This design was run with a modified .lib file in place of the original IHP SG13G2 PDK's. Gate delays, capacitances and power were changed (see the excerpt below), so these are not the results of the original IHP SG13G2. The PDK's .lef, .gds and wire RC files are unchanged.

**config.mk**
```make
export PLATFORM = ihp-sg13g2
export DESIGN_NAME = dmux_1to2_stream
export DESIGN_NICKNAME = d
export VERILOG_FILES = /design/src/rtl/dmux_1to2_stream.sv
export SDC_FILE = /design/constraint.sdc
export NUM_CORES = 1
export LEC_CHECK = 0
export ABC_AREA = 1
export BUFFER_PORTS_ARGS = -buffer_cell sg13g2_buf_2
export CAP_MARGIN = 20
export CORE_ASPECT_RATIO = 0.7
export CORE_MARGIN = 22
export CORE_UTILIZATION = 53
export DETAILED_ROUTE_END_ITERATION = 8
export LIB_FILES = /design/modified/sg13g2_stdcell_typ_1p20V_25C.lib
export PLACE_DENSITY = 0.78
export SLEW_MARGIN = 20
export SYNTH_ARGS = -nofsm -noshare
export SYNTH_HDL_FRONTEND = slang
export SYNTH_SLANG_ARGS = --single-unit
```
**constraint.sdc**
```tcl
create_clock -name clk_in -period 1.2 [get_ports clk_in]
set_clock_uncertainty 0.2 [all_clocks]
set_input_delay 0.18 -clock clk_in [delete_from_list [all_inputs] [get_ports clk_in]]
set_output_delay 0.18 -clock clk_in [all_outputs]
set_load 0.01 [all_outputs]
```
**src/rtl/dmux_1to2_stream.sv**
```systemverilog
// Buffered 1-to-2 stream demux: each accepted word is steered by sel_in into
// one of two independent circular-buffer FIFOs that drain through their own handshakes.
module dmux_1to2_stream #(
   parameter  int DATA_W = 8,
   parameter  int DEPTH  = 4,
   localparam int CNT_W  = $clog2(DEPTH) + 1
) (
   input  logic              clk_in,
   input  logic              rst_n_in,
   input  logic [DATA_W-1:0] d_in,
   input  logic              sel_in,
   input  logic              valid_in,
   output logic              ready_out,
   output logic [DATA_W-1:0] y0_out,
   output logic              y0_valid_out,
   input  logic              y0_ready_in,
   output logic [DATA_W-1:0] y1_out,
   output logic              y1_valid_out,
   input  logic              y1_ready_in,
   output logic [CNT_W-1:0]  cnt0_out,
   output logic [CNT_W-1:0]  cnt1_out
);

   localparam int PTR_W = $clog2(DEPTH);
   localparam logic [CNT_W-1:0] FULL_CNT = CNT_W'(DEPTH);

   logic [DATA_W-1:0] mem_q [2][DEPTH];
   logic [DATA_W-1:0] mem_d [2][DEPTH];
   logic [PTR_W-1:0]  wr_q [2];
   logic [PTR_W-1:0]  wr_d [2];
   logic [PTR_W-1:0]  rd_q [2];
   logic [PTR_W-1:0]  rd_d [2];
   logic [CNT_W-1:0]  cnt_q [2];
   logic [CNT_W-1:0]  cnt_d [2];
   logic [1:0]        push;
   logic [1:0]        pop;
   logic [1:0]        not_empty;

   // Full FIFO stays closed even when it pops this cycle: ready never depends on y*_ready_in.
   assign ready_out = sel_in ? (cnt_q[1] != FULL_CNT) : (cnt_q[0] != FULL_CNT);

   assign not_empty[0] = (cnt_q[0] != '0);
   assign not_empty[1] = (cnt_q[1] != '0);

   assign push[0] = valid_in & ready_out & ~sel_in;
   assign push[1] = valid_in & ready_out &  sel_in;
   assign pop[0]  = not_empty[0] & y0_ready_in;
   assign pop[1]  = not_empty[1] & y1_ready_in;

   always_comb begin
      mem_d = mem_q;
      wr_d  = wr_q;
      rd_d  = rd_q;
      cnt_d = cnt_q;
      for (int k = 0; k < 2; k++) begin
         if (push[k]) begin
            mem_d[k][wr_q[k]] = d_in;
            wr_d[k]           = wr_q[k] + PTR_W'(1);
         end
         if (pop[k]) begin
            rd_d[k] = rd_q[k] + PTR_W'(1);
         end
         case ({push[k], pop[k]})
            2'b10:   cnt_d[k] = cnt_q[k] + CNT_W'(1);
            2'b01:   cnt_d[k] = cnt_q[k] - CNT_W'(1);
            default: cnt_d[k] = cnt_q[k];
         endcase
      end
   end

   always_ff @(posedge clk_in or negedge rst_n_in) begin
      if (!rst_n_in) begin
         for (int k = 0; k < 2; k++) begin
            for (int i = 0; i < DEPTH; i++) begin
               mem_q[k][i] <= '0;
            end
            wr_q[k]  <= '0;
            rd_q[k]  <= '0;
            cnt_q[k] <= '0;
         end
      end else begin
         mem_q <= mem_d;
         wr_q  <= wr_d;
         rd_q  <= rd_d;
         cnt_q <= cnt_d;
      end
   end

   // Heads read straight from registered state; empty outputs are forced to zero.
   assign y0_out       = not_empty[0] ? mem_q[0][rd_q[0]] : '0;
   assign y1_out       = not_empty[1] ? mem_q[1][rd_q[1]] : '0;
   assign y0_valid_out = not_empty[0];
   assign y1_valid_out = not_empty[1];
   assign cnt0_out     = cnt_q[0];
   assign cnt1_out     = cnt_q[1];

endmodule

```
**ihp-sg13g2_excerpts/config.mk**
```make
# Excerpt of ihp-sg13g2/config.mk
# A value set with ?= is a default, which the design's own settings replace.
export DONT_USE_CELLS += \
sg13g2_lgcp_1 \
sg13g2_sighold \
sg13g2_slgcp_1 \
sg13g2_dfrbp_2
export IO_PLACER_V ?= Metal2
export IO_PLACER_H ?= Metal3
export MIN_ROUTING_LAYER    ?= Metal2
export MAX_ROUTING_LAYER    ?= Metal5
```
**ihp-sg13g2_excerpts/tech.lef**
```lef
# Excerpt of ihp-sg13g2/lef/sg13g2_tech.lef
LAYER Metal2
  TYPE ROUTING ;
  DIRECTION VERTICAL ;
  PITCH 0.48 ;
  WIDTH 0.20 ;
END Metal2
LAYER Metal3
  TYPE ROUTING ;
  DIRECTION HORIZONTAL ;
  PITCH 0.42 ;
  WIDTH 0.20 ;
END Metal3
LAYER Metal4
  TYPE ROUTING ;
  DIRECTION VERTICAL ;
  PITCH 0.48 ;
  WIDTH 0.20 ;
END Metal4
LAYER Metal5
  TYPE ROUTING ;
  DIRECTION HORIZONTAL ;
  PITCH 0.42 ;
  WIDTH 0.20 ;
END Metal5
# Excerpt of ihp-sg13g2/lef/sg13g2_stdcell.lef
SITE CoreSite
  CLASS CORE ;
  SIZE 0.48 BY 3.78 ;
END CoreSite
```
**ihp-sg13g2_excerpts/setRC.tcl**
```tcl
# Excerpt of ihp-sg13g2/setRC.tcl
# kohm/um and pF/um, for estimates until the routed wires are extracted.
set_layer_rc -layer Metal2 -resistance 2.53519E-03 -capacitance 1.69121E-04
set_layer_rc -layer Metal3 -resistance 1.54329E-03 -capacitance 1.82832E-04
set_layer_rc -layer Metal4 -resistance 6.31424E-04 -capacitance 1.66454E-04
set_layer_rc -layer Metal5 -resistance 6.84051E-04 -capacitance 8.57431E-05
set_wire_rc -signal -resistance 2.07259E-03 -capacitance 1.73072E-04
set_wire_rc -clock -resistance 2.48603E-03 -capacitance 1.44812E-04
```
**ihp-sg13g2_excerpts/modified/cells.lib**
```liberty
/* modified .lib: these are not the original PDK's values */
/* An excerpt, not the whole library; the values are the modified ones that the flow read. It holds,
   for a selection of cell families, the type with the most instances after synthesis of run 1. It
   also covers part of the worst setup path after synthesis of run 1. Some of that path's arcs have
   their delay table, with only the index points near the path's slews and loads. Where several
   tables fit an arc's edges, the slowest sets its delay; tables that set no delay on this path are
   left out. The other tables are samples, cut to their first index points. Everything else is left
   out. */
/* /design/modified/sg13g2_stdcell_typ_1p20V_25C.lib (modified) */
library (sg13g2_stdcell_typ_1p20V_25C) {
  delay_model : table_lookup;
  capacitive_load_unit (1,pf);
  leakage_power_unit : "1pW";
  time_unit : "1ns";
  voltage_unit : "1V";
  input_threshold_pct_fall : 50;
  input_threshold_pct_rise : 50;
  nom_voltage : 1.2;
  output_threshold_pct_fall : 50;
  output_threshold_pct_rise : 50;
  slew_lower_threshold_pct_fall : 20;
  slew_lower_threshold_pct_rise : 20;
  slew_upper_threshold_pct_fall : 80;
  slew_upper_threshold_pct_rise : 80;
  power_lut_template (POWER_7x7ds1) {
    variable_1 : input_transition_time;
    variable_2 : total_output_net_capacitance;
  }
  lu_table_template (TIMING_DELAY_7x7ds1) {
    variable_1 : input_net_transition;
    variable_2 : total_output_net_capacitance;
  }
  power_lut_template (passive_POWER_7x1ds1) {
    variable_1 : input_transition_time;
  }
  cell (sg13g2_a22oi_1) {
    area : 10.8486;
    cell_leakage_power : 79.153;
    pin (Y) {
      direction : "output";
      function : "!((A1*A2)+(B1*B2))";
      max_capacitance : 0.3;
      timing () {
        related_pin : "A1";
        timing_sense : negative_unate;
        timing_type : combinational;
        cell_rise (TIMING_DELAY_7x7ds1) {
          index_1 ("0.0186, 0.0966, 0.174");
          index_2 ("0.001, 0.0234");
          values ( \
            "0.0573198, 0.196683", \
            "0.0869497, 0.231987", \
            "0.10457, 0.261374" \
          );
        }
      }
    }
    pin (A1) {
      direction : "input";
      capacitance : 0.00353812;
    }
    pin (A2) {
      direction : "input";
      capacitance : 0.00352909;
    }
    pin (B1) {
      direction : "input";
      capacitance : 0.00346317;
    }
    pin (B2) {
      direction : "input";
      capacitance : 0.00343754;
    }
  }
  cell (sg13g2_and3_1) {
    area : 12.7008;
    cell_leakage_power : 77.7309;
    pin (X) {
      direction : "output";
      function : "(A*B*C)";
      max_capacitance : 0.3;
      timing () {
        related_pin : "A";
        timing_sense : positive_unate;
        timing_type : combinational;
        cell_rise (TIMING_DELAY_7x7ds1) {
          index_1 ("0.0186, 0.0966");
          index_2 ("0.001, 0.0234, 0.039");
          values ( \
            "0.0638293, 0.117511, 0.148724", \
            "0.086407, 0.140451, 0.171869" \
          );
        }
      }
    }
    pin (A) {
      direction : "input";
      capacitance : 0.00261179;
    }
    pin (B) {
      direction : "input";
      capacitance : 0.00258984;
    }
    pin (C) {
      direction : "input";
      capacitance : 0.00259815;
    }
  }
  cell (sg13g2_buf_1) {
    area : 7.2576;
    cell_leakage_power : 84.9441;
    pin (X) {
      direction : "output";
      function : "A";
      max_capacitance : 0.3;
    }
    pin (A) {
      direction : "input";
      capacitance : 0.00239919;
    }
  }
  cell (sg13g2_buf_4) {
    area : 14.5152;
    pin (X) {
      direction : "output";
      function : "A";
      max_capacitance : 1.2;
      timing () {
        related_pin : "A";
        timing_sense : positive_unate;
        timing_type : combinational;
        cell_fall (TIMING_DELAY_7x7ds1) {
          index_1 ("0.0186, 0.0966");
          index_2 ("0.001, 0.0936");
          values ( \
            "0.0505801, 0.102583", \
            "0.0808745, 0.133695" \
          );
        }
      }
    }
    pin (A) {
      direction : "input";
      capacitance : 0.00392428;
    }
  }
  cell (sg13g2_buf_8) {
    area : 23.5872;
    pin (X) {
      direction : "output";
      function : "A";
      max_capacitance : 2.4;
      timing () {
        related_pin : "A";
        timing_sense : positive_unate;
        timing_type : combinational;
        cell_rise (TIMING_DELAY_7x7ds1) {
          index_1 ("0.0966, 0.174, 0.3294");
          index_2 ("0.001, 0.1872");
          values ( \
            "0.0758796, 0.135833", \
            "0.0958036, 0.157347", \
            "0.124614, 0.189772" \
          );
        }
      }
    }
    pin (A) {
      direction : "input";
      capacitance : 0.00907973;
    }
  }
  cell (sg13g2_dfrbpq_1) {
    area : 48.9888;
    cell_leakage_power : 439.044;
    pin (Q) {
      direction : "output";
      function : "IQ";
      max_capacitance : 0.3;
      timing () {
        related_pin : "CLK";
        timing_sense : non_unate;
        timing_type : rising_edge;
        cell_rise (TIMING_DELAY_7x7ds1) {
          index_1 ("0.0186, 0.0966");
          index_2 ("0.001, 0.0234, 0.039");
          values ( \
            "0.201642, 0.285807, 0.341685", \
            "0.250109, 0.335016, 0.391043" \
          );
        }
      }
    }
    pin (CLK) {
      direction : "input";
      capacitance : 0.00412682;
      internal_power () {
        rise_power (passive_POWER_7x1ds1) {
          index_1 ("0.0186, 0.0966, 0.174");
          values ( \
            "0.0106049, 0.0102341, 0.0102594" \
          );
        }
      }
    }
    pin (D) {
      direction : "input";
      capacitance : 0.00211523;
    }
    pin (RESET_B) {
      direction : "input";
      capacitance : 0.00757912;
    }
    ff (IQ,IQN) {
      clear : "RESET_B'";
      clocked_on : "CLK";
      next_state : "D";
    }
  }
  cell (sg13g2_inv_1) {
    area : 5.4432;
    cell_leakage_power : 33.3917;
    pin (Y) {
      direction : "output";
      function : "!(A)";
      max_capacitance : 0.3;
      timing () {
        related_pin : "A";
        timing_sense : negative_unate;
        timing_type : combinational;
        cell_rise (TIMING_DELAY_7x7ds1) {
          index_1 ("0.0186, 0.0966");
          index_2 ("0.001, 0.0234");
          values ( \
            "0.0207703, 0.0857459", \
            "0.0402317, 0.128653" \
          );
        }
      }
    }
    pin (A) {
      direction : "input";
      capacitance : 0.00441587;
    }
  }
  cell (sg13g2_mux2_1) {
    area : 18.144;
    cell_leakage_power : 165.047;
    pin (X) {
      direction : "output";
      function : "(!S*A0)+(S*A1)";
      max_capacitance : 0.3;
      timing () {
        related_pin : "A0";
        timing_sense : positive_unate;
        timing_type : combinational;
        cell_rise (TIMING_DELAY_7x7ds1) {
          index_1 ("0.0186, 0.0966, 0.174");
          index_2 ("0.001, 0.0234, 0.039");
          values ( \
            "0.0645429, 0.122237, 0.158501", \
            "0.0935559, 0.151521, 0.187865", \
            "0.113299, 0.171994, 0.208454" \
          );
        }
      }
    }
    pin (A0) {
      direction : "input";
      capacitance : 0.00378155;
    }
    pin (A1) {
      direction : "input";
      capacitance : 0.00392307;
    }
    pin (S) {
      direction : "input";
      capacitance : 0.00686842;
    }
  }
  cell (sg13g2_nand2_1) {
    area : 7.2576;
    cell_leakage_power : 66.6214;
    pin (Y) {
      direction : "output";
      function : "!(A*B)";
      max_capacitance : 0.3;
      internal_power () {
        related_pin : "B";
        rise_power (POWER_7x7ds1) {
          index_1 ("0.0186, 0.0966, 0.174");
          index_2 ("0.001, 0.0234");
          values ( \
            "0.00264705, 0.00284726", \
            "0.00244003, 0.00266253", \
            "0.00259791, 0.00257885" \
          );
        }
      }
    }
    pin (A) {
      direction : "input";
      capacitance : 0.00380943;
    }
    pin (B) {
      direction : "input";
      capacitance : 0.00393112;
    }
  }
  cell (sg13g2_nand2_2) {
    area : 10.8864;
    pin (Y) {
      direction : "output";
      function : "!(A*B)";
      max_capacitance : 0.6;
      timing () {
        related_pin : "A";
        timing_sense : negative_unate;
        timing_type : combinational;
        cell_rise (TIMING_DELAY_7x7ds1) {
          index_1 ("0.0186, 0.0966");
          index_2 ("0.001, 0.0468");
          values ( \
            "0.0181959, 0.0771569", \
            "0.034685, 0.115123" \
          );
        }
      }
    }
    pin (A) {
      direction : "input";
      capacitance : 0.00738094;
    }
    pin (B) {
      direction : "input";
      capacitance : 0.00754133;
    }
  }
  cell (sg13g2_nand3_1) {
    area : 9.072;
    pin (Y) {
      direction : "output";
      function : "!(A*B*C)";
      max_capacitance : 0.3;
      timing () {
        related_pin : "A";
        timing_sense : negative_unate;
        timing_type : combinational;
        cell_fall (TIMING_DELAY_7x7ds1) {
          index_1 ("0.0186, 0.0966, 0.174");
          index_2 ("0.001, 0.0234");
          values ( \
            "0.0390973, 0.160416", \
            "0.0617843, 0.193202", \
            "0.0762135, 0.224573" \
          );
        }
      }
    }
    pin (A) {
      direction : "input";
      capacitance : 0.0038013;
    }
    pin (B) {
      direction : "input";
      capacitance : 0.00397253;
    }
    pin (C) {
      direction : "input";
      capacitance : 0.0039325;
    }
  }
  cell (sg13g2_nor2_1) {
    area : 7.2576;
    cell_leakage_power : 62.1926;
    pin (Y) {
      direction : "output";
      function : "!(A+B)";
      max_capacitance : 0.3;
    }
    pin (A) {
      direction : "input";
      capacitance : 0.00450021;
    }
    pin (B) {
      direction : "input";
      capacitance : 0.00432021;
    }
  }
  cell (sg13g2_nor3_2) {
    area : 16.3296;
    pin (Y) {
      direction : "output";
      function : "!(A+B+C)";
      max_capacitance : 0.6;
      timing () {
        related_pin : "C";
        timing_sense : negative_unate;
        timing_type : combinational;
        cell_rise (TIMING_DELAY_7x7ds1) {
          index_1 ("0.0186, 0.0966");
          index_2 ("0.001, 0.0468");
          values ( \
            "0.0393532, 0.215497", \
            "0.0590983, 0.240413" \
          );
        }
      }
    }
    pin (A) {
      direction : "input";
      capacitance : 0.00852434;
    }
    pin (B) {
      direction : "input";
      capacitance : 0.00851266;
    }
    pin (C) {
      direction : "input";
      capacitance : 0.00824634;
    }
  }
  cell (sg13g2_o21ai_1) {
    area : 9.072;
    cell_leakage_power : 106.378;
    pin (Y) {
      direction : "output";
      function : "!((A1+A2)*B1)";
      max_capacitance : 0.3;
      timing () {
        related_pin : "B1";
        timing_sense : negative_unate;
        timing_type : combinational;
        when : "(!A1 * A2)";
        cell_rise (TIMING_DELAY_7x7ds1) {
          index_1 ("0.0186, 0.0966");
          index_2 ("0.001, 0.0234");
          values ( \
            "0.0183479, 0.0727041", \
            "0.0349944, 0.103079" \
          );
        }
      }
      internal_power () {
        related_pin : "B1";
        rise_power (POWER_7x7ds1) {
          index_1 ("0.0186, 0.0966, 0.174");
          index_2 ("0.001, 0.0234");
          values ( \
            "0.00162257, 0.00211461", \
            "0.00147563, 0.00188848", \
            "0.00161769, 0.00174989" \
          );
        }
      }
    }
    pin (A1) {
      direction : "input";
      capacitance : 0.00455159;
    }
    pin (A2) {
      direction : "input";
      capacitance : 0.00450981;
    }
    pin (B1) {
      direction : "input";
      capacitance : 0.004333;
    }
  }
  cell (sg13g2_xnor2_1) {
    area : 14.5152;
    cell_leakage_power : 132.442;
    pin (Y) {
      direction : "output";
      function : "!(A^B)";
      max_capacitance : 0.3;
      timing () {
        related_pin : "A";
        timing_sense : non_unate;
        timing_type : combinational;
        cell_rise (TIMING_DELAY_7x7ds1) {
          index_1 ("0.0186, 0.0966");
          index_2 ("0.001, 0.0234, 0.039");
          values ( \
            "0.0386212, 0.132355, 0.196206", \
            "0.0581758, 0.155194, 0.219304" \
          );
        }
      }
    }
    pin (A) {
      direction : "input";
      capacitance : 0.00798294;
    }
    pin (B) {
      direction : "input";
      capacitance : 0.0072254;
    }
  }
}
```
# results with the modified .lib
[After elaboration in Yosys (flattened, before gate mapping)]
Index checks and enable logic that the tools add are counted.
Storage, ports and cells
  flip-flop bits (word level): 78
  word-level logic and storage cells: 67
  bits of input ports: 14
  output and inout bits: 25
Operators by class
  $lt $le $gt $ge: 6
  equal/unequal tests: 6
  multiplexer cells: 17
  add/subtract/negate cells: 8
  reduce and logical (&&, ||, !) cells: 6
  bitwise gates (word level): 10
Operators by type and width (count)
  $bwmux 32: 2
  $mux 8: 8
  $bmux 8 s2: 2
  $demux 8 s2: 2
  $ge 3x3->1 const B: 4
  $not 2->3: 4
  $pmux 3 s2: 2
  $add 2x1->2 const B: 4
  $add 3x1->3 const B: 2
  $lt 3x1->1 const B: 2
  $ne 3x3->1 const B: 2
  $reduce_bool 3->1: 2
  $sub 3x1->3 const B: 2
  $and 1x1->1: 5
  $eq 2x1->1 const B: 2
  $eq 2x2->1 const B: 2
  $reduce_bool 2->1: 2
  $logic_and 1x1->1: 2
  $mux 1: 1
  $not 1->1: 1

[Depth between registers and ports, before layout]
Gate-level depths: netlist of run 1.
  depth after elaboration: 6
  depth in mapped cells: 9
  mapped depth without buffers: 8

[Worst setup path after synthesis of run 1]
OpenSTA, ideal clock, no wires.
  path kind: reg2reg
  from: register cnt_q (netlist bit cnt1_out[0])
  to: register mem_q[21] (netlist bit)
  arrival time: 0.956 ns
  clock period less this slack: 1.314 ns
  setup time: 0.158 ns
  setup slack: -0.114 ns
  buffers on the path: 2
  data required time: 0.842 ns
  stages on the path, launching flop included: 9
  cells stage by stage: dfrbpq_1 -> nor2_2 -> nand2_2 -> nand3_1 -> buf_4 -> nor3_2 -> buf_8 -> nand2_1 -> o21ai_1
Between the ends
  longest elaborated chain between the ends: 4
Ends and longest elaborated chain
  start, declared: line 33  | logic [CNT_W-1:0] cnt_q [2];
  start signal, assigned: line 85  | cnt_q <= cnt_d;
  $ne 3x3->1: line 40  | assign ready_out = sel_in ? (cnt_q[1] != FULL_CNT) : (cnt_q[0] != FULL_CNT);
  $mux 1: line 40
  $and 1x1->1 (2 in a row): line 46  | assign push[1] = valid_in & ready_out & sel_in;
  end signal, assigned: line 82  | mem_q <= mem_d;
  end, declared: line 27  | logic [DATA_W-1:0] mem_q [2][DEPTH];
Every way passes these cells.
A chain may end at the register's enable or synchronous reset.

[Final worst setup path of run 1]
  from: register rd_q[2] (netlist bit)
  to: output port y0_out[7]
Between the ends
  longest elaborated chain between the ends: 5
Ends and longest elaborated chain
  start, declared: line 31  | logic [PTR_W-1:0] rd_q [2];
  start signal, assigned: line 84  | rd_q <= rd_d;
  $not 2->3 (implied by the code): line 90  | assign y0_out = not_empty[0] ? mem_q[0][rd_q[0]] : '0;
  $bmux 8 s2: line 90
  $mux 8 (implied by the code) (2 in a row): line 90
  $mux 8: line 90
  end, declared: line 14  | output logic [DATA_W-1:0] y0_out,
Every way passes these cells. The select of a mux whose other input is x is not followed.

[The excerpt's cells in the synthesized netlist of run 1]
Instances and area
  nand2_1: count 100, area of all instances 725.8 um^2
  o21ai_1: count 84, area of all instances 762.0 um^2
  dfrbpq_1: count 78, area of all instances 3821.1 um^2
  inv_1: count 69, area of all instances 375.6 um^2
  nor2_1: count 22, area of all instances 159.7 um^2
  a22oi_1: count 16, area of all instances 173.6 um^2
  xnor2_1: count 10, area of all instances 145.2 um^2
  buf_1: count 10, area of all instances 72.6 um^2
  nor3_2: count 6, area of all instances 98.0 um^2
  buf_4: count 6, area of all instances 87.1 um^2
  nand3_1: count 6, area of all instances 54.4 um^2
  nand2_2: count 5, area of all instances 54.4 um^2
  buf_8: count 4, area of all instances 94.3 um^2
  and3_1: count 2, area of all instances 25.4 um^2
  mux2_1: count 1, area of all instances 18.1 um^2
  types not in the excerpt (7): count 32, area of all instances 308.4 um^2
  total: count 451, area of all instances 6975.8 um^2

[Slew, load and delay along the worst setup path after synthesis of run 1]
OpenSTA, ideal clock, no wires.
Start of the path
  path kind: reg2reg
  clock arrival at the launching flip-flop: 0.0000 ns
Arcs
  dfrbpq_1: arc CLK->Q, edges rise->rise, input transition 0.0000 ns, load capacitance 0.0292 pF, cell delay 0.2947 ns
  nor2_2: arc A->Y, edges rise->fall, input transition 0.1628 ns, load capacitance 0.0194 pF, cell delay 0.0901 ns
  nand2_2: arc A->Y, edges fall->rise, input transition 0.0602 ns, load capacitance 0.0104 pF, cell delay 0.0415 ns
  nand3_1: arc A->Y, edges rise->fall, input transition 0.0431 ns, load capacitance 0.0038 pF, cell delay 0.0616 ns
  buf_4: arc A->X, edges fall->fall, input transition 0.0532 ns, load capacitance 0.0544 pF, cell delay 0.0942 ns
  nor3_2: arc C->Y, edges fall->rise, input transition 0.0453 ns, load capacitance 0.0369 pF, cell delay 0.1855 ns
  buf_8: arc A->X, edges rise->rise, input transition 0.2237 ns, load capacitance 0.0458 pF, cell delay 0.1201 ns
  nand2_1: arc A->Y, edges rise->fall, input transition 0.0361 ns, load capacitance 0.0042 pF, cell delay 0.0439 ns
  o21ai_1: arc B1->Y, edges fall->rise, input transition 0.0352 ns, load capacitance 0.0021 pF, cell delay 0.0247 ns
At the end point
  arrival time: 0.9562 ns
  data required time: 0.8418 ns
  setup slack: -0.1144 ns

# results with the modified .lib
==> out/metrics.yaml, run 1 <==
grt:
  grtUsageTotal_pct: 7.92
  grt_overflow: 0
  grt_pass1_vias: 3640
  antenna_found_initial: 0
  grt_max_degree: 17
  grt_pass1_wl_mm: 23.1
power:
  peakVddDrop_v: 0.0386
  power_mw: 12.9
  p_leak_nw: 247
  pwr_density_cell_nw_per_um2: 1330
status:
  outcome: "finished, violations left"
  failed_checks: "fanout limit, setup timing"
die:
  core_area_um2: 12900
  initial_core_util_pct: 54.0
  nWellTaps: 0
  fp.dieArea_um2: 25400
  die_x_um: 181
  num_rows: 25
  top_level_ports: 39
  die_h_um: 140
synthesis:
  synth_seq_cells: 78
  yosys.area.top_type: "dfrbpq_1"
  synthTopCellsByCount: "100 x nand2_1, 84 x o21ai_1, 78 x dfrbpq_1"
  yosysMostFrequentCell: "nand2_1"
  syn-num-nets: 465
  syn_avg_cell_area_um2: 15.5
  yosysUniqueCellTypes: 22
  yosys_most_used_dff: "dfrbpq_1"
  synth_seq_area_share_pct: 54.8
  yosys_warnings: 1
  syn_area_um2: 6980
  synthTopCellsByArea: "dfrbpq_1 55%, o21ai_1 11%, nand2_1 10%"
  netlist.area_leader.share_pct: 54.8
  synthCells: 451
sta:
  setup-tns-final_ns: -7.47
  fmax_ghz: 0.703
  slew_headroom_pct: 90.3
  finalCriticalPeriod_ns: 1.42
  finalSetupViolations: 88
  slew_violations: 0
  tightest_slew_ns: 0.242
  hold_violations: 0
  rsz0062_at_grt: "yes"
  period_share_pct: 119
  drv_fanout: 1
  worst_hold_slack_ns: 0.00665
  postLayoutSetupSlackWorst_ns: -0.223
route:
  via_count: 3591
  dr.pass1.iters: 4
  detail_route.wl_per_cell_um: 24.6
  drt_iter0_drc: 249
  wl_mm: 15.2
  viasPerCell: 5.80
  drc: 0
  antenna_left: 0
finish:
  layout.nets: 620
  finalNonFillerCells: 619
  syn_to_final_growth_pct: 39.2
  nFillCells: 533
  utilization_pct: 75.1
  antenna-diode-count: 0
  layout-drive-gt1-share_pct: 39.6
clock_network:
  clock_latency_ns: 0.28
  cts_tree: "built"
  cts-root-buf: "buf_4"
  clk_pin_slew_ns: 0.03
  htree_levels: 4
  clk_path_buf_depth: 2
  cts.sinks: 78
  cts_buffers: 17
setup_path:
  cp-end-kind: "primary output"
  timing.rr.end: "mem_q[53]"
  start_kind: "flop"
  r2r_start: "cnt0_out[1]"
  critPathMaxFanout: 7
  r2r_setup_slack_ns: -0.12
  cp-endpoint: "y0_out[7]"
  cp.required_ns: 0.82
  ff2ff_path_depth: 9
  cp.arrival_ns: 1.04
  crit_path_start: "rd_q[2]"
  crit_type: "flop to primary output"
place:
  dpl.hpwl_mm: 9.90
  place.gp.congestion: 0.516
  placement.io_buffers: 38
  place_inst: 546
worst_hold_path:
  min_path_type: "input port to flop"
job:
  drv_cap: 0
==> layout by cell type, fill, tap and decap left out, types with 10 or more instances in the layout <==
cell type | netlist | layout
o21ai_1 | 84 | 84
nand2_2 | 5 | 72
buf_2 | 0 | 71
dfrbpq_1 | 78 | 70
inv_1 | 69 | 64
buf_8 | 4 | 50
buf_1 | 10 | 37
nand2_1 | 100 | 33
nor2_1 | 22 | 20
a22oi_1 | 16 | 16
dlygate4sd3_1 | 0 | 13
buf_4 | 6 | 11
xnor2_1 | 10 | 10
==> flip-flops by register name, indices dropped and copies added, names as in the netlist <==
name      flops
cnt0_out      3
mem_q        64
cnt1_out      3
rd_q          4
wr_q          4
==> per-stage QoR <==
step | setup slack (ns) | instance area [um2]
after floorplan | -0.0703 | 7060
after global placement | 0.00172 | 7900
after detailed placement | -0.0485 | 7900
after CTS | -0.196 | 9390
after global routing | -0.315 | 9710
final | -0.223 | 9710
==> metal layers <==
metal / wire length, um / vias to the layer above / track usage [%] / share of wire (%)
Metal1: - / 1838 / - / -
Metal2: 8330 / 1642 / 20.3 / 55
Metal3: 6250 / 111 / 12.0 / 41
Metal4: 661 / 0 / 0.397 / 4.3
Metal5: 0 / - / 0 / 0
==> cells by family after synthesis <==
family | count (synthesis) | share of synthesized area [%]
AOI/OAI and AO/OA | 116 | 15.5
buffers and inverters | 89 | 9.03
xor gates and xnor gates | 12 | 2.50
muxes | 1 | 0.260
and+or+nand+nor | 155 | 17.9
DFF | 78 | 54.8
==> final cells by class <==
| cell class | instances | area (um2) | area share, % |
|---|---|---|---|
| clock buffers | 30 | 486 | 5.01 |
| clock inverters | 2 | 10.9 | 0.112 |
| inverters | 69 | 388 | 4.00 |
| multi-input cells | 284 | 2830 | 29.1 |
| flip-flops and latches | 78 | 3840 | 39.5 |
| repair buffers | 156 | 2160 | 22.2 |
==> worst min-delay path by stage <==
stage | depth (start not counted) | to | start
after floorplan | 2 | mem_q[14] | d_in[6]
after global placement | 2 | mem_q[48] | mem_q[48]
after detailed placement | 2 | mem_q[50] | mem_q[50]
after CTS | 4 | wr_q[0] | sel_in
after global routing | 4 | wr_q[0] | sel_in
final | 4 | wr_q[0] | sel_in
==> where the power goes <==
group	total, mW	internal (mW)	switching (mW)
logic	5.25	2.54	2.71
registers	5.62	5.11	0.509
clock network	2.06	1.18	0.880
total	12.9	8.82	4.10
==> critical path: stages, from the launching register on <==
cell	delay (ns)
dfrbpq_2	0.29
buf_4	0.13
nand2_2	0.06
o21ai_1	0.05
a22oi_1	0.11
nor2_1	0.06
buf_2	0.07
==> repair_timing <==
action / in CTS / in global routing
setup buffers: 25 / 10
hold buffers: 13 / 0
pin swaps: 23 / 25
gates resized for setup: 122 / 50
hold endpoints to repair: 68 / 0
endpoints found under the setup margin: 73 / 91
Power figures use the tool's default switching activity.
==> inputs of run 2 (changes only) <==
--- a/config.mk
+++ b/config.mk
@@ -13,7 +13,7 @@
 export CORE_UTILIZATION = 53
 export DETAILED_ROUTE_END_ITERATION = 8
 export LIB_FILES = /design/modified/sg13g2_stdcell_typ_1p20V_25C.lib
-export PLACE_DENSITY = 0.78
+export PLACE_DENSITY = 0.89
 export SLEW_MARGIN = 20
 export SYNTH_ARGS = -nofsm -noshare
 export SYNTH_HDL_FRONTEND = slang
# results with the modified .lib
==> run 2 against run 1 <==
  * The flow still finishes with violations (fanout limit, setup timing)
  * Cell area rose by 2.7%
  * Clock power is essentially flat
  * Sequential cell count stayed put
  * Utilization up 2.0 points
  * Largest power group unchanged
==> out/metrics.yaml, run 2 (same netlist as run 1, synthesis figures left out) <==
status:
  failed_checks: "fanout limit, setup timing"
  outcome: "finished, violations left"
worst_hold_path:
  whs_path_depth: 6  # +2
  hold_end: "cnt0_out[2]"
  hp-start: "sel_in"
  min_path_type: "input port to flop"
route:
  detail_route.wl_per_cell_um: 24.8  # +0.83%
  drc: 0  # unchanged
  dr.pass1.iters: 5  # +1
  drt_iter0_drc: 275  # +10%
  antenna_left: 0  # unchanged
  via_count: 3697  # +3.0%
  wl_mm: 15.7  # +3.3%
  viasPerCell: 5.83  # +0.52%
grt:
  grt_max_degree: 17  # unchanged
  use_metal3_pct: 12.6  # +0.59 points
  grt_pass1_wl_mm: 23.5  # +1.7%
  grtUsageTotal_pct: 8.07  # +0.16 points
  gr-usage-metal4_pct: 0.271  # -0.13 points
  grt_busiest_layer: "Metal2"
  antenna_found_initial: 0  # unchanged
  grt_overflow: 0  # unchanged
  global_route.usage.metal2_pct: 20.4  # +0.054 points
  grt_pass1_vias: 3696  # +1.5%
die:
  die_x_um: 181  # unchanged
  core_area_um2: 12900  # unchanged
  num_rows: 25  # unchanged
  initial_core_util_pct: 54.0  # unchanged
  nWellTaps: 0  # unchanged
  top_level_ports: 39  # unchanged
  fp.dieArea_um2: 25400  # unchanged
  die_h_um: 140  # unchanged
clock_network:
  htree_levels: 4  # unchanged
  cts-root-buf: "buf_4"
  cts_tree: "built"
  clock_latency_ns: 0.27  # about the same
  clk_path_buf_depth: 2  # unchanged
  cts.sinks: 78  # unchanged
  cts_buffers: 17  # unchanged
  clk_pin_slew_ns: 0.03  # about the same
finish:
  multi_input_area_um2: 2800  # -0.96%
  antenna-diode-count: 0  # unchanged
  finalNonFillerCells: 634  # +2.4%
  final_common_cell: "o21ai_1"
  largest-register: "mem_q"
  layout.nets: 635  # +2.4%
  layout-drive-gt1-share_pct: 36.9  # -2.7 points
  largest_reg_flops: 64  # unchanged
  seqCellArea_um2: 3840  # about the same
  nFillCells: 488  # -8.4%
  utilization_pct: 77.1  # +2.0 points
  largestRegisters: "mem_q (64), rd_q (4), wr_q (4)"
  syn_to_final_growth_pct: 42.9
  layout_common_cells: "84 x o21ai_1, 69 x dfrbpq_1, 64 x inv_1"
place:
  dpl.hpwl_mm: 10.6  # +7.2%
  place_ws_ns: -0.0733  # -0.0248 ns
  placement.io_buffers: 38  # unchanged
  place_inst: 558  # +2.2%
  place.gp.congestion: 0.515  # about the same
sta:
  drv_fanout: 1  # unchanged
  finalSetupViolations: 86  # -2.3%
  period_share_pct: 120  # +1.2 points
  fmax_ghz: 0.696  # -1.0%
  worst_hold_slack_ns: 0.0580  # +0.0513 ns
  slew_violations: 0  # unchanged
  finalCriticalPeriod_ns: 1.44  # +0.0148 ns
  postLayoutSetupSlackWorst_ns: -0.237  # -0.0148 ns
  tightest_slew_ns: 0.184  # -0.0581 ns
  slew_headroom_pct: 92.7  # +2.3 points
  hold_violations: 0  # unchanged
  rsz0062_at_grt: "yes"
setup_path:
  timing.rr.end: "mem_q[0]"
  start_kind: "flop"
  critPathMaxFanout: 7  # unchanged
  cp.arrival_ns: 1.06  # +0.02 ns
  ff2ff_path_depth: 10  # +1
  cp.required_ns: 0.82  # about the same
  cp-end-kind: "primary output"
  crit_type: "flop to primary output"
  r2r_setup_slack_ns: -0.12  # about the same
  r2r_start: "cnt1_out[1]"
power:
  p_sw_share_pct: 31.7  # about the same
  p_leak_nw: 243  # -1.8%
  pwr_density_cell_nw_per_um2: 1330  # about the same
  p_seq_share_pct: 42.3  # -1.2 points
  pwr-share-clk_pct: 15.5  # -0.4 points
  peakVddDrop_v: 0.0196  # -49%
  p_int_mw: 9.06  # +2.7%
  comb_power_share_pct: 42.2  # +1.6 points
  switchingPower_mw: 4.21  # +2.7%
  power_mw: 13.3  # +2.7%
job:
  drv_cap: 0  # unchanged
==> run 2: metal layers <==
| metal | vias to the layer above | wire, um |
|---|---|---|
| Metal1 | 1861 | - |
| Metal3 | 147 | 6500 |
| Metal2 | 1684 | 8360 |
| Metal4 | 5 | 825 |
| Metal5 | - | 57 |
==> run 2: stage by stage <==
step                      cell area (um2)  TNS, ns
after detailed placement             8020   -0.636
after global placement               8020        0
after global routing                 9970   -13.42
after CTS                            9290    -5.28
final                                9970    -8.03
after floorplan                      7060    -1.55
==> run 2: how the worst max path moves through the flow <==
| stage | startpoint | endpoint | slack, ns | depth (start not counted) |
|---|---|---|---|---|
| finish | rd_q[2] | y0_out[2] | -0.24 | 6 |
| global route | rd_q[0] | y1_out[4] | -0.31 | 6 |
| CTS | rd_q[0] | y1_out[4] | -0.23 | 6 |
| detailed placement | cnt1_out[1] | cnt1_out[1] | -0.07 | 8 |
| global placement | cnt0_out[1] | mem_q[52] | 0.002 | 9 |
| floorplan | cnt1_out[0] | mem_q[21] | -0.07 | 8 |
==> run 2: what timing repair did <==
item | 4_1_cts | 5_1_grt
setup endpoints to repair | 68 | 89
gates resized for setup | 95 | 80
pin swaps | 33 | 43
hold endpoints to repair | 67 | 0
hold buffers | 13 | 0
setup buffers | 14 | 20
==> run 2: cell type report <==
type,count,area share (%)
multi-input cells,284,28.1
flip-flops and latches,78,38.5
repair buffers,171,24.5
clock buffers,30,4.88
inverters,69,3.93
clock inverters,2,0.109
==> run 2: critical path: stages (launching register included) <==
cell and delay [ns]:
dfrbpq_2 0.28, buf_8 0.09, buf_8 0.06, o21ai_1 0.09
a22oi_1 0.13, nor2_1 0.07, buf_2 0.07
==> run 2: power by group through the flow <==
stage | Combinational [mW] | Clock [mW] | Sequential, mW
floorplan | 2.73 | 0 | 5.51
global placement | 4.11 | 0 | 5.53
detailed placement | 4.31 | 0 | 5.58
CTS | 4.97 | 2.07 | 5.59
global route | 6.04 | 2.18 | 5.69
finish | 5.60 | 2.06 | 5.62
==> inputs of run 3 (changes only) <==
--- a/config.mk
+++ b/config.mk
@@ -5,7 +5,7 @@
 export SDC_FILE = /design/constraint.sdc
 export NUM_CORES = 1
 export LEC_CHECK = 0
-export ABC_AREA = 1
+export ABC_AREA = 0
 export BUFFER_PORTS_ARGS = -buffer_cell sg13g2_buf_2
 export CAP_MARGIN = 20
 export CORE_ASPECT_RATIO = 0.7
# results with the modified .lib
==> run 3 against run 2 <==
  * The flow still finishes with violations (fanout limit, setup timing)
  * Worst setup slack improved by 0.083 ns
  * Combinational power down 30%
  * Synthesized cell count down 37%
  * Utilization is 8.1 points lower
  * Non-clock buffer count shrank 59
  * Die area fell by 1.2%
  * Clock-buffer cell count down 1
  * Clock power about the same
  * Fmax increased by 6.1%
  * Critical path type unchanged
  * First-iteration DRC count decreased by 57%
==> out/metrics.yaml, run 3 <==
place:
  place_ws_ns: -0.00895  # +0.0644 ns
  dpl.hpwl_mm: 8.64  # -19%
  place.gp.congestion: 0.489  # -5.1%
  placement.io_buffers: 38  # unchanged
  placed_cell_area_um2: 7500  # -6.4%
die:
  die_x_um: 180  # -0.64%
  fp.dieArea_um2: 25000  # -1.2%
  nWellTaps: 0  # unchanged
  die_h_um: 139  # -0.58%
  top_level_ports: 39  # unchanged
  initial_core_util_pct: 55.7  # +1.7 points
  num_rows: 24  # -4.0%
  core_area_um2: 12300  # -4.7%
sta:
  period_share_pct: 113  # -6.9 points
  finalSetupViolations: 20  # -77%
  hold_violations: 0  # unchanged
  postLayoutSetupSlackWorst_ns: -0.154  # +0.0830 ns
  setup-tns-final_ns: -2.20  # +5.83 ns
  slew_headroom_pct: 91.2  # -1.4 points
  slew_violations: 0  # unchanged
  rsz0062_at_grt: "yes"
  tightest_slew_ns: 0.221  # +0.0362 ns
  worst_hold_slack_ns: 0.0186  # -0.0394 ns
  finalCriticalPeriod_ns: 1.35  # -0.0830 ns
  fmax_ghz: 0.738  # +6.1%
  drv_fanout: 1  # unchanged
grt:
  grt_max_degree: 17  # unchanged
  grt_pass1_wl_mm: 19.0  # -19%
  grtUsageTotal_pct: 6.85  # -1.2 points
  grt_pass1_vias: 2734  # -26%
  antenna_found_initial: 0  # unchanged
  grt_overflow: 0  # unchanged
power:
  power_mw: 11.6  # -13%
  pwr_density_cell_nw_per_um2: 1360  # +2.3%
  switchingPower_mw: 2.82  # -33%
  p_seq_share_pct: 48.5  # +6.2 points
  p_leak_nw: 269  # +11%
  p_int_mw: 8.76  # -3.4%
  p_sw_share_pct: 24.4  # -7.4 points
  peakVddDrop_v: 0.0146  # -25%
  comb_power_share_pct: 34.0  # -8.2 points
  pwr-share-clk_pct: 17.5  # +2.0 points
route:
  viasPerCell: 6.18  # +6.0%
  wl_mm: 12.2  # -22%
  detail_route.wl_per_cell_um: 30.6  # +23%
  drt-metal2-wl_mm: 6.43  # -23%
  drt_iter0_drc: 119  # -57%
  dr_wl_metal4_um: 97  # -88%
  drc: 0  # unchanged
  routed.top_layer: "Metal4"
  wl_metal3_mm: 5.70  # -12%
  dr.pass1.iters: 4  # -1
  via_count: 2473  # -33%
  antenna_left: 0  # unchanged
finish:
  layout-drive-gt1-share_pct: 30.8  # -6.2 points
  syn_to_final_growth_pct: 24.0
  largest_reg_flops: 64  # unchanged
  final_common_cell: "dfrbpq_1"
  finalInstanceArea_um2: 8500  # -15%
  largestRegisters: "mem_q (64), rd_q (4), wr_q (4)"
  largest-register: "mem_q"
  seqCellArea_um2: 3840  # about the same
  multi_input_area_um2: 2770  # -1.3%
  layout.nets: 402  # -37%
  antenna-diode-count: 0  # unchanged
  layout_common_cells: "70 x dfrbpq_1, 65 x mux2_1, 54 x buf_2"
  nFillCells: 514  # +5.3%
synthesis:
  yosys_warnings: 1  # unchanged
  synthCells: 283  # -37%
  yosys.area.top_type: "dfrbpq_1"
  synthTopCellsByCount: "78 x dfrbpq_1, 65 x mux2_1, 18 x nor2b_1"
  yosys_most_used_dff: "dfrbpq_1"
  synth_seq_cells: 78  # unchanged
  synth_seq_area_share_pct: 55.7  # +0.94 points
  netlist.area_leader.share_pct: 55.7  # +0.94 points
  synthTopCellsByArea: "dfrbpq_1 56%, mux2_1 17%, mux4_1 8.9%"
  syn-num-nets: 297  # -36%
  yosysMostFrequentCell: "dfrbpq_1"
  syn_avg_cell_area_um2: 24.2  # +57%
  syn_area_um2: 6860  # -1.7%
  yosysUniqueCellTypes: 27  # +23%
job:
  drv_cap: 0  # unchanged
clock_network:
  cts.sinks: 78  # unchanged
  clk_pin_slew_ns: 0.03  # about the same
  clk_path_buf_depth: 2  # unchanged
  cts-root-buf: "buf_4"
  cts_buffers: 17  # unchanged
  htree_levels: 4  # unchanged
  cts_tree: "built"
  clock_latency_ns: 0.27  # about the same
worst_hold_path:
  whs_path_depth: 4  # -2
  min_path_type: "input port to flop"
setup_path:
  critPathMaxFanout: 8  # +1
  cp.arrival_ns: 0.97  # -0.09 ns
  crit_chain: "buf_8 -> mux4_1 -> nor2b_2 -> buf_2"
  ff2ff_path_depth: 6  # -4
  start_kind: "flop"
  cp-end-kind: "primary output"
  crit_type: "flop to primary output"
  critPathMaxStageDelay_ns: 0.25  # -0.03 ns
  cp.required_ns: 0.82  # about the same
  cp_slowest_cell: "dfrbpq_2"
status:
  failed_checks: "fanout limit, setup timing"
  outcome: "finished, violations left"
run 3: changes by cell type in the layout (fill, tap and decap cells not counted), sizes merged, moves of 4 or more:
cell | previous run | this run
nand2 | 105 | 7
nor2b | 2 | 18
buf | 188 | 129
a21oi | 16 | 10
o21ai | 84 | 8
xnor2 | 10 | 6
nor2 | 24 | 6
mux4 | 0 | 16
mux2 | 1 | 65
inv | 71 | 8
a22oi | 16 | 0
nand3b | 0 | 5
run 3: cells by family (layout without fill, tap and decap cells):
kind of cell              count (synthesis)  in the layout  synth area share (%)
and+or+nand+nor                          66             66                  9.42
xor gates and xnor gates                  7              7                  1.48
DFF                                      78             78                  55.7
AOI/OAI and AO/OA                        19             19                  2.72
muxes                                    81             81                  26.1
buffers and inverters                    32            149                  4.58
run 3: cell type report:
| type | count | area share (%) |
|---|---|---|
| Sequential cell | 78 | 45.1 |
| Multi-Input combinational cell | 173 | 32.5 |
| Timing Repair Buffer | 112 | 16.0 |
| Clock buffer | 29 | 5.63 |
| Inverter | 6 | 0.555 |
| Clock inverter | 2 | 0.128 |
run 3: critical path: cells and delay by family (launching register included):
kind | cells | cell delay, ns
flip-flops | 1 | 0.25
buffers and inverters | 2 | 0.17
multiplexers | 1 | 0.20
AND/OR/NAND/NOR | 1 | 0.08
run 3: final timing paths:
check / from / endpoint / slack (ns)
min in group asynchronous: rst_n_in / mem_q[10] / 0.26
max reg2reg: cnt0_out[1] / mem_q[34] / 0
min: sel_in / cnt1_out[0] / 0.02
max in group asynchronous: rst_n_in / mem_q[35] / 0.24
max: rd_q[2] / y0_out[7] / -0.15
min reg2reg: rd_q[1] / rd_q[1] / 0.17
run 3: what timing repair did:
item                                   4_1_cts  5_1_grt
hold buffers                                13        0
pin swaps                                    4        9
resized for setup                           18       25
setup buffers                               15        3
endpoints found under the hold margin       73        0
setup endpoints to repair                   21       62
run 3: power groups by stage:
| stage | combinational (mW) | clock, mW | sequential (mW) |
|---|---|---|---|
| 6_report | 3.94 | 2.03 | 5.61 |
| 5_1_grt | 4.17 | 2.18 | 5.71 |
| 4_1_cts | 3.93 | 2.04 | 5.62 |
| 3_5_place_dp | 3.71 | 0 | 5.63 |
| 3_3_place_gp | 3.61 | 0 | 5.59 |
| 2_1_floorplan | 2.87 | 0 | 5.43 |
run 3: stage by stage:
step | utilization [%] | cells
final | 69.0 | 400
after global routing | 69.0 | 400
after CTS | 68.1 | 402
after detailed placement | 60.9 | 343
after global placement | 60.9 | 343
after floorplan | - | 283
run 3: metal layers:
| metal | vias to the layer above | track usage [%] |
|---|---|---|
| Metal1 | 1307 | - |
| Metal2 | 1141 | 16.3 |
| Metal3 | 25 | 11.5 |
| Metal4 | 0 | 0 |
| Metal5 | - | 0 |
